File: config.mk
export PLATFORM = ihp-sg13g2
export DESIGN_NAME = jtdsp16_rom_arb_flat
export DESIGN_NICKNAME = d
export VERILOG_FILES = /design/src/rtl/jtdsp16_pkg.sv /design/src/rtl/jtdsp16_rom_arb_if.sv /design/src/rtl/jtdsp16_rom_buf.sv /design/src/rtl/jtdsp16_rom_arb.sv /design/src/flat_wrapper.sv
export SDC_FILE = /design/constraint.sdc
export NUM_CORES = 1
export LEC_CHECK = 0
export BUFFER_PORTS_ARGS = -buffer_cell sg13g2_buf_2
export CAP_MARGIN = 15
export CORE_UTILIZATION = 61
export CTS_BUF_LIST = sg13g2_buf_4 sg13g2_buf_8
export DETAILED_ROUTE_END_ITERATION = 10
export GPL_TIMING_DRIVEN = 0
export PLACE_DENSITY = 0.9
export SLEW_MARGIN = 30
export SYNTH_ARGS = -nofsm -noshare
export SYNTH_HDL_FRONTEND = slang
export SYNTH_SLANG_ARGS = --single-unit
File: constraint.sdc
create_clock -name clk -period 4.5 [get_ports clk]
set_clock_uncertainty 0.05 [all_clocks]
set_input_delay 0.9 -clock clk [delete_from_list [all_inputs] [get_ports clk]]
set_output_delay 0.9 -clock clk [all_outputs]
set_load 0.02 [all_outputs]
File: src/rtl/jtdsp16_pkg.sv
// jtdsp16_pkg
// Shared definitions for the program ROM arbiter: default bus widths,
// the arbiter state encoding and the handshake wait count.
package jtdsp16_pkg;

  localparam int AW_DEF = 16;  // default ROM address width
  localparam int DW_DEF = 16;  // default ROM data width

  // Arbiter FSM states
  typedef enum logic [1:0] {
    ST_IDLE   = 2'd0,  // no request outstanding
    ST_RD_INS = 2'd1,  // instruction read outstanding
    ST_RD_TBL = 2'd2,  // table read outstanding
    ST_GAP    = 2'd3   // one cycle with rom_cs low after acceptance
  } arb_state_t;

  // rom_ok is ignored in the issue cycle and the one after it. The wait
  // counter saturates at this value, and only then is rom_ok honoured.
  localparam logic [1:0] WAIT_ACC = 2'd2;

endpackage

File: src/rtl/jtdsp16_rom_arb_if.sv
// jtdsp16_rom_arb_if
// External program ROM port (SDRAM-style request/valid handshake).
//   rom_addr : ROM address, held stable while rom_cs is high
//   rom_cs   : chip select / request
//   rom_data : read data from the ROM
//   rom_ok   : read data valid
// master = arbiter side, slave = ROM / memory controller side.
interface jtdsp16_rom_arb_if
  import jtdsp16_pkg::*;
#(
  parameter int AW = AW_DEF,
  parameter int DW = DW_DEF
);
  logic [AW-1:0] rom_addr;
  logic          rom_cs;
  logic [DW-1:0] rom_data;
  logic          rom_ok;

  modport master (output rom_addr, output rom_cs, input rom_data, input rom_ok);
  modport slave  (input rom_addr, input rom_cs, output rom_data, output rom_ok);
endinterface

File: src/rtl/jtdsp16_rom_buf.sv
// jtdsp16_rom_buf
// One-entry instruction buffer: tag, data and valid bit plus hit compare.
//   clk, rst     : clock, asynchronous active-high reset
//   i_fill       : load the entry (instruction read accepted)
//   i_fill_addr  : tag to store (address that was read)
//   i_fill_data  : instruction word to store
//   i_fetch_addr : current fetch address to compare against the tag
//   o_hit        : entry valid and tag matches i_fetch_addr
//   o_data       : stored instruction word
module jtdsp16_rom_buf
  import jtdsp16_pkg::*;
#(
  parameter int AW       = AW_DEF,
  parameter int DW       = DW_DEF,
  parameter int CACHE_EN = 1
)(
  input  logic          clk,
  input  logic          rst,
  input  logic          i_fill,
  input  logic [AW-1:0] i_fill_addr,
  input  logic [DW-1:0] i_fill_data,
  input  logic [AW-1:0] i_fetch_addr,
  output logic          o_hit,
  output logic [DW-1:0] o_data
);

  logic [AW-1:0] r_tag;
  logic [DW-1:0] r_data;
  logic          r_valid;
  logic          w_drop;

  generate
    if (CACHE_EN != 0) begin : g_cache
      assign w_drop = 1'b0;
    end else begin : g_nocache
      // Without the cache, any movement of fetch_addr invalidates the
      // entry so the next fetch always goes to the ROM; a steady address
      // keeps being served from the registered word.
      logic [AW-1:0] r_last_addr;
      always_ff @(posedge clk or posedge rst) begin
        if (rst) r_last_addr <= '0;
        else     r_last_addr <= i_fetch_addr;
      end
      assign w_drop = (i_fetch_addr != r_last_addr);
    end
  endgenerate

  always_ff @(posedge clk or posedge rst) begin
    if (rst) begin
      r_tag   <= '0;
      r_data  <= '0;
      r_valid <= 1'b0;
    end else if (i_fill) begin
      r_tag   <= i_fill_addr;
      r_data  <= i_fill_data;
      r_valid <= 1'b1;
    end else if (w_drop) begin
      r_valid <= 1'b0;
    end
  end

  assign o_hit  = r_valid && (r_tag == i_fetch_addr);
  assign o_data = r_data;

endmodule

File: src/rtl/jtdsp16_rom_arb.sv
// jtdsp16_rom_arb
// Arbitrates the single program ROM port between instruction fetch and
// table reads, runs the variable-latency ROM handshake and drives stall.
//   clk, rst     : clock, asynchronous active-high reset
//   i_cen        : core clock enable (table request latch / tbl_ok consume)
//   i_fetch_addr : instruction address        o_ins_data/o_ins_ok : result
//   i_tbl_req    : table read request (on cen) i_tbl_addr : table address
//   o_tbl_data   : table read result          o_tbl_ok : result valid
//   o_stall      : core must hold its state
//   rom          : ROM port (master side)
module jtdsp16_rom_arb
  import jtdsp16_pkg::*;
#(
  parameter int AW       = AW_DEF,
  parameter int DW       = DW_DEF,
  parameter int CACHE_EN = 1
)(
  input  logic              clk,
  input  logic              rst,
  input  logic              i_cen,
  input  logic [AW-1:0]     i_fetch_addr,
  output logic [DW-1:0]     o_ins_data,
  output logic              o_ins_ok,
  input  logic              i_tbl_req,
  input  logic [AW-1:0]     i_tbl_addr,
  output logic [DW-1:0]     o_tbl_data,
  output logic              o_tbl_ok,
  output logic              o_stall,
  jtdsp16_rom_arb_if.master rom
);

  arb_state_t    r_state, w_state_next;
  logic          r_rom_cs;
  logic [AW-1:0] r_rom_addr;
  logic [1:0]    r_wait;

  logic          r_tbl_pend;   // table read requested, not yet consumed
  logic          r_tbl_done;   // table data captured, waiting for cen
  logic [AW-1:0] r_tbl_addr;
  logic [DW-1:0] r_tbl_data;

  logic          w_hit;
  logic [DW-1:0] w_buf_data;
  logic          w_tbl_new, w_tbl_want;
  logic [AW-1:0] w_tbl_addr;
  logic          w_busy, w_accept, w_fill;
  logic          w_issue_tbl, w_issue_ins;

  // A request arriving on this cen cycle is visible to the issue logic
  // straight away, so it still beats a simultaneous fetch miss.
  assign w_tbl_new  = i_cen && i_tbl_req && !r_tbl_pend;
  assign w_tbl_want = (r_tbl_pend && !r_tbl_done) || w_tbl_new;
  assign w_tbl_addr = r_tbl_pend ? r_tbl_addr : i_tbl_addr;

  assign w_busy   = (r_state == ST_RD_INS) || (r_state == ST_RD_TBL);
  assign w_accept = w_busy && (r_wait == WAIT_ACC) && rom.rom_ok;
  assign w_fill   = w_accept && (r_state == ST_RD_INS);

  jtdsp16_rom_buf #(
    .AW       (AW),
    .DW       (DW),
    .CACHE_EN (CACHE_EN)
  ) u_buf (
    .clk          (clk),
    .rst          (rst),
    .i_fill       (w_fill),
    .i_fill_addr  (r_rom_addr),
    .i_fill_data  (rom.rom_data),
    .i_fetch_addr (i_fetch_addr),
    .o_hit        (w_hit),
    .o_data       (w_buf_data)
  );

  // GAP makes the same issue decision as IDLE: its cycle is the single
  // rom_cs-low cycle, so a waiting request goes out right after it and
  // rom_cs is never low for more than one cycle between transfers.
  always_comb begin
    w_state_next = r_state;
    w_issue_tbl  = 1'b0;
    w_issue_ins  = 1'b0;
    case (r_state)
      ST_IDLE, ST_GAP: begin
        if (w_tbl_want) begin
          w_state_next = ST_RD_TBL;
          w_issue_tbl  = 1'b1;
        end else if (!w_hit) begin
          w_state_next = ST_RD_INS;
          w_issue_ins  = 1'b1;
        end else begin
          w_state_next = ST_IDLE;
        end
      end
      ST_RD_INS, ST_RD_TBL: begin
        if (w_accept) w_state_next = ST_GAP;
      end
      default: w_state_next = ST_IDLE;
    endcase
  end

  always_ff @(posedge clk or posedge rst) begin
    if (rst) begin
      r_state    <= ST_IDLE;
      r_rom_cs   <= 1'b0;
      r_rom_addr <= '0;
      r_wait     <= '0;
    end else begin
      r_state <= w_state_next;
      if (w_issue_tbl || w_issue_ins) begin
        r_rom_cs   <= 1'b1;
        r_rom_addr <= w_issue_tbl ? w_tbl_addr : i_fetch_addr;
        r_wait     <= '0;
      end else begin
        if (w_accept) r_rom_cs <= 1'b0;
        if (w_busy && (r_wait != WAIT_ACC)) r_wait <= r_wait + 2'd1;
      end
    end
  end

  // Table path: latch on cen, capture on acceptance, hand over on the
  // first cen after capture. A done flag only exists while pending, so
  // capture and hand-over can never target the same edge.
  always_ff @(posedge clk or posedge rst) begin
    if (rst) begin
      r_tbl_pend <= 1'b0;
      r_tbl_done <= 1'b0;
      r_tbl_addr <= '0;
      r_tbl_data <= '0;
    end else begin
      if (w_accept && (r_state == ST_RD_TBL)) begin
        r_tbl_data <= rom.rom_data;
        r_tbl_done <= 1'b1;
      end
      if (i_cen) begin
        if (r_tbl_pend && r_tbl_done) begin
          r_tbl_pend <= 1'b0;
          r_tbl_done <= 1'b0;
        end else if (!r_tbl_pend && i_tbl_req) begin
          r_tbl_pend <= 1'b1;
          r_tbl_addr <= i_tbl_addr;
        end
      end
    end
  end

  assign rom.rom_cs   = r_rom_cs;
  assign rom.rom_addr = r_rom_addr;

  assign o_ins_ok   = w_hit;
  assign o_ins_data = w_buf_data;
  assign o_tbl_ok   = r_tbl_pend && r_tbl_done;
  assign o_tbl_data = r_tbl_data;
  assign o_stall    = !w_hit || r_tbl_pend;

endmodule
File: src/flat_wrapper.sv
// flat-port wrapper written by rule: the top's interface ports become plain ports
module jtdsp16_rom_arb_flat import jtdsp16_pkg::*;
#(
  parameter int AW       = AW_DEF,
  parameter int DW       = DW_DEF,
  parameter int CACHE_EN = 1
)
  (clk, rst, i_cen, i_fetch_addr, o_ins_data, o_ins_ok, i_tbl_req, i_tbl_addr, o_tbl_data, o_tbl_ok, o_stall, rom_rom_addr, rom_rom_cs, rom_rom_data, rom_rom_ok);
  jtdsp16_rom_arb_if #(.AW(AW), .DW(DW)) rom_i ();
  input  logic clk;
  input  logic rst;
  input  logic i_cen;
  input  logic [AW-1:0] i_fetch_addr;
  output logic [DW-1:0] o_ins_data;
  output logic o_ins_ok;
  input  logic i_tbl_req;
  input  logic [AW-1:0] i_tbl_addr;
  output logic [DW-1:0] o_tbl_data;
  output logic o_tbl_ok;
  output logic o_stall;
  output wire logic [$bits(rom_i.rom_addr)-1:0] rom_rom_addr;
  output wire logic [$bits(rom_i.rom_cs)-1:0] rom_rom_cs;
  input wire logic [$bits(rom_i.rom_data)-1:0] rom_rom_data;
  input wire logic [$bits(rom_i.rom_ok)-1:0] rom_rom_ok;
  assign rom_rom_addr = rom_i.rom_addr;
  assign rom_rom_cs = rom_i.rom_cs;
  assign rom_i.rom_data = rom_rom_data;
  assign rom_i.rom_ok = rom_rom_ok;
  jtdsp16_rom_arb #(.AW(AW), .DW(DW), .CACHE_EN(CACHE_EN)) u_core (.clk(clk), .rst(rst), .i_cen(i_cen), .i_fetch_addr(i_fetch_addr), .o_ins_data(o_ins_data), .o_ins_ok(o_ins_ok), .i_tbl_req(i_tbl_req), .i_tbl_addr(i_tbl_addr), .o_tbl_data(o_tbl_data), .o_tbl_ok(o_tbl_ok), .o_stall(o_stall), .rom(rom_i));
endmodule
# [Word-level counts from Yosys, hierarchy flattened]
# Cells that the tools add are included.
[totals] reg_bits=88 latchBits=0 mem_bits_rw=0 romBits=0 inputBits=53 output_inout_bits=52 n_memories=0
[op_classes] addsub=1 mul=0 div=0 order_cmp=0 n_eq_ne=7 n_shift=0 muxes=21 n_bitwise=1 reduce_logical=26
[ops] op="16-bit two-way mux" n=2
[ops] op="16-bit equality test" n=1
[ops] op="1-bit two-way mux" n=14
[ops] op="1-bit logical AND" n=11
[ops] op="2-bit two-way mux" n=4
[ops] op="2-bit equality test (second input constant)" n=3
[ops] op="2-bit nonzero test" n=3
[ops] op="1-bit logical OR" n=4
[ops] op="2-bit one-hot mux with 2 select lines" n=1
[ops] op="2-bit OR reduction" n=2
[ops] op="1-bit zero test" n=3
[ops] op="3-bit AND reduction" n=1
[ops] op="2-bit by 1-bit adder with 2-bit output (second input constant)" n=1
[ops] op="2-bit by 1-bit equality test with 1-bit output (second input constant)" n=1
[ops] op="2-bit zero test" n=1
[ops] op="2-bit by 1-bit != test with 1-bit output (second input constant)" n=1
[ops] op="2-bit != test (second input constant)" n=1
[ops] op="2-bit AND reduction" n=1
[ops] op="1-bit inverter" n=1

# [Depth between registers and ports, before layout]
[logic_depth] depth_word=8 ltp_mapped=9 mapped_depth_nobuf=5

# [By module]
# From an unflattened synthesis, not the netlist that was laid out.
[unflattened] hier_cells=341 hier_area_um2=7203.7
[modules_own_cells] module="jtdsp16_rom_arb" instances=1 cells_each=248 area_each_um2=4650.9 seq_area_each_um2=2694.4
[modules_own_cells] module="jtdsp16_rom_buf" instances=1 cells_each=93 area_each_um2=2552.9 seq_area_each_um2=1616.6

# [Worst setup path after synthesis]
# OpenSTA, ideal clock, no wires.
[synth_timing] path_type="input-to-output" startpoint="input port i_fetch_addr[12]" endpoint="output port o_stall" arrival_ns=1.675 required_ns=3.550 path_slack_ns=1.875 stages=7 n_path_buf=2 path_cell_list="xor2_1 > nor4_2 > and3_1 > buf_4 > buf_8 > nand2_1 > or2_1"
[synth_between] elab_chain_cells=4
[synth_rtl] element="start, declared" line_no="flat_wrapper.sv:13" rtl="input logic [AW-1:0] i_fetch_addr;"
[synth_rtl] element="16-bit equality test" line_no="jtdsp16_rom_buf.sv:62" rtl="assign o_hit = r_valid && (r_tag == i_fetch_addr);"
[synth_rtl] element="1-bit logical AND" line_no="jtdsp16_rom_buf.sv:62"
[synth_rtl] element="1-bit zero test"
[synth_rtl] element="1-bit logical OR" line_no="jtdsp16_rom_arb.sv:152" rtl="assign o_stall = !w_hit || r_tbl_pend;"
[synth_rtl] element="end, declared" line_no="flat_wrapper.sv:20" rtl="output logic o_stall;"
# No other way between the ends.

# [Worst setup path in the final report]
[layout_timing] startpoint="input port i_fetch_addr[3]" endpoint="output port o_stall"
# Same word-level chain as after synthesis.

==> impl_metrics.env <==
export IMPL_status="complete, but fails checks"
export IMPL_violations="max-fanout violations"
export IMPL_yosys_top_cells_area="dfrbpq_1, mux2_1, o21ai_1"
export IMPL_yosysUniqueCellTypes=27
export IMPL_chipHeight_um=151
export IMPL_detail_route_wirelength_mm=17.8
export IMPL_cp_cell_sequence="buf_2 -> xor2_1 -> nor4_2 -> and3_1 -> buf_4 -> buf_8 -> buf_1 -> nand2_1 -> or2_1 -> buf_2"
export IMPL_drv_cap=0
export IMPL_syn_avg_cell_area_um2=19.7
export IMPL_route_metal3_wl_mm=7.50
export IMPL_final_period_utilization_pct=68.5
export IMPL_numCtsBuffers=17
export IMPL_path_buf_inv=5
export IMPL_die_w_um=151
export IMPL_yosysSeqAreaShare_pct=52.5
export IMPL_clkTransAtPathRegs_ps=30
export IMPL_wire_per_inst_um=30.4
export IMPL_hold_viol=0
export IMPL_hp_class="flop to flop"
export IMPL_fin_nets=632
export IMPL_leakagePower_nw=279
export IMPL_synth_top_cell_area_share_pct=52.5
export IMPL_num_vias=3727
export IMPL_grtUsageTotal_pct=10.8
export IMPL_avgViaCountPerCell=6.37
export IMPL_crit_path_start_kind="primary input"
export IMPL_relSlewSlack_pct=87.7
export IMPL_syn_inst=416
export IMPL_slew_viol_final=0
export IMPL_hold_buffers=0
export IMPL_rsz0062_at_grt="false"
export IMPL_cts_buffer_depth=2
export IMPL_io_pins=105
export IMPL_diodes=0
export IMPL_insertion_delay_ps=340
export IMPL_fmax_ghz=0.324
export IMPL_hold_ws_ps=250
export IMPL_initial_utilization_pct=62.6
export IMPL_final_antenna_net_count=0
export IMPL_area_growth_pct=20.3
export IMPL_taps=0
export IMPL_crit_path_max_fanout=8
export IMPL_clock_sinks=88
export IMPL_setup_viol=0
export IMPL_mostFrequentLayoutCell="buf_2"
export IMPL_first_pass_iters=4
export IMPL_finalSetupTns_ps=0
export IMPL_slowest_stage="nor4_2"
export IMPL_yosys_area_top_type="dfrbpq_1"
export IMPL_required_ps=3550
export IMPL_mostFrequentLayoutCells="buf_2, dfrbpq_1, mux2_1, buf_1, o21ai_1"
export IMPL_synth_warnings=1
export IMPL_cp_top_family="simple AND/OR/NAND/NOR gates"
export IMPL_syn_cell_area_um2=8210
export IMPL_finalCriticalPeriod_ps=3080
export IMPL_worstPathArrival_ps=2130
export IMPL_drv_fanout=1
export IMPL_rows=30
export IMPL_endpoint_kind="output pin"
export IMPL_tightest_slew_ps=308
export IMPL_worstSetupPathType="primary input to output pin"
export IMPL_peakVddDrop_mv=4.83
export IMPL_metal4_length_um=742
export IMPL_grt_max_degree=17
export IMPL_antenna_found_initial=0
export IMPL_grt_pass1_vias=3859
export IMPL_ys_ff_latch=88
export IMPL_power_density_nw_per_um2=356
export IMPL_drc_errors=0
export IMPL_slowest_delay_ps=200
export IMPL_die_area_um2=22800
export IMPL_cts_setup_buffers=0
export IMPL_coreArea_um2=13100
export IMPL_initialDrtViolationCount=312
export IMPL_routabilityCongestion=0.516
export IMPL_gr_total_overflow=0
export IMPL_cts_tree="done"
export IMPL_grt_pass1_wl_mm=27.1
export IMPL_syn_num_nets=469
export IMPL_numPortBuffers=104
export IMPL_drive_above_1_share_pct=27.4
export IMPL_clock_root_buffer="buf_4"
export IMPL_post_cts_resized=0
export IMPL_crit_top_cell="buf_2"
export IMPL_drt_metal2_wl_mm=9.54
export IMPL_dp_hpwl_mm=14.2
export IMPL_htreeDepth=4
synthesized netlist by cell type:
cell,n
dfrbpq_1,88
mux2_1,64
o21ai_1,38
nor2_1,33
nand2b_1,19
a21o_1,18
nand3_1,18
or2_1,18
nor4_1,16
xor2_1,12
buf_2,11
nor3_2,11
buf_1,10
nor3_1,10
buf_8,8
inv_1,8
nand2_1,7
buf_4,6
xnor2_1,6
a21oi_1,4
a22oi_1,3
nand3b_1,2
nor4_2,2
and2_1,1
and3_1,1
nand4_1,1
nor2_2,1
final timing paths:
| path | start | endpoint | slack, ps | cells past startpoint |
|---|---|---|---|---|
| worst max-delay path | i_fetch_addr[3] | o_stall | 1420 | 10 |
| worst min-delay path | u_core.rom.rom_cs | u_core.rom.rom_cs | 250 | 2 |
| worst max register to register | u_core.r_tbl_pend | u_core.rom.rom_addr[15] | 2480 | 13 |
| worst min register to register | u_core.rom.rom_cs | u_core.rom.rom_cs | 250 | 2 |
| max in group asynchronous | rst | u_core.rom.rom_addr[9] | 2780 | 5 |
| min in group asynchronous | rst | u_core.r_wait[1] | 950 | 3 |
metrics by stage:
stage                     std cells  instance area (µm²)  total power [mW]  worst slack (ps)  util, %
after detailed placement        560                 9450              3.04              1440     72.0
after floorplan                 416                 8210              2.59              1820        -
after global placement          520                 9160              2.93              1230     69.8
after global routing            585                 9880              3.69              1340     75.3
after CTS                       585                 9880              3.51              1430     75.3
final                           585                 9880              3.51              1420     75.3
tightest hold or removal path, stage by stage, from the launching register on:
cell and delay [ps]:
dfrbpq_1 180, o21ai_1 40, o21ai_1 50
report_power, final:
part / switching, mW / total [mW] / internal, mW
logic: 0.675 / 1.28 / 0.605
registers: 0.158 / 1.76 / 1.60
clock network: 0.201 / 0.475 / 0.274
total: 1.03 / 3.51 / 2.48
cell families (layout without fill, tap and decap cells):
family	count (synthesis)	in the layout	synth area share [%]
xor+xnor	18	18	3.18
mux	64	64	14.1
flops	88	88	52.5
compound gates	63	63	7.82
buf+inv	43	212	5.99
simple gates	140	140	16.4
state kept, by name, summed over array words and instances, names as in the netlist:
signal / flops
u_core.o_tbl_data: 16
u_core.u_buf.o_data: 16
u_core.rom.rom_cs: 1
u_core.u_buf.r_tag: 16
u_core.r_tbl_addr: 16
u_core.r_wait: 2
u_core.u_buf.r_valid: 1
u_core.r_tbl_done: 1
u_core.r_tbl_pend: 1
u_core.r_state: 2
u_core.rom.rom_addr: 16
cell type report:
type                       instances  area, µm²
buffer                            35        448
clock buffer                      17        392
clock inverter                     8       43.5
multi-input combinational        285       3410
inverter                           8       43.5
sequential                        88       4310
timing repair buffer             144       1230
fill                             538       3240
metal layers:
layer   share of wire (%)  track usage (%)  vias up
Metal1                  -                -     1857
Metal2                 54             28.3     1741
Metal3                 42             16.2      126
Metal4                4.2            0.264        3
Metal5              0.022                0        -
Power figures use the tool's default switching activity.
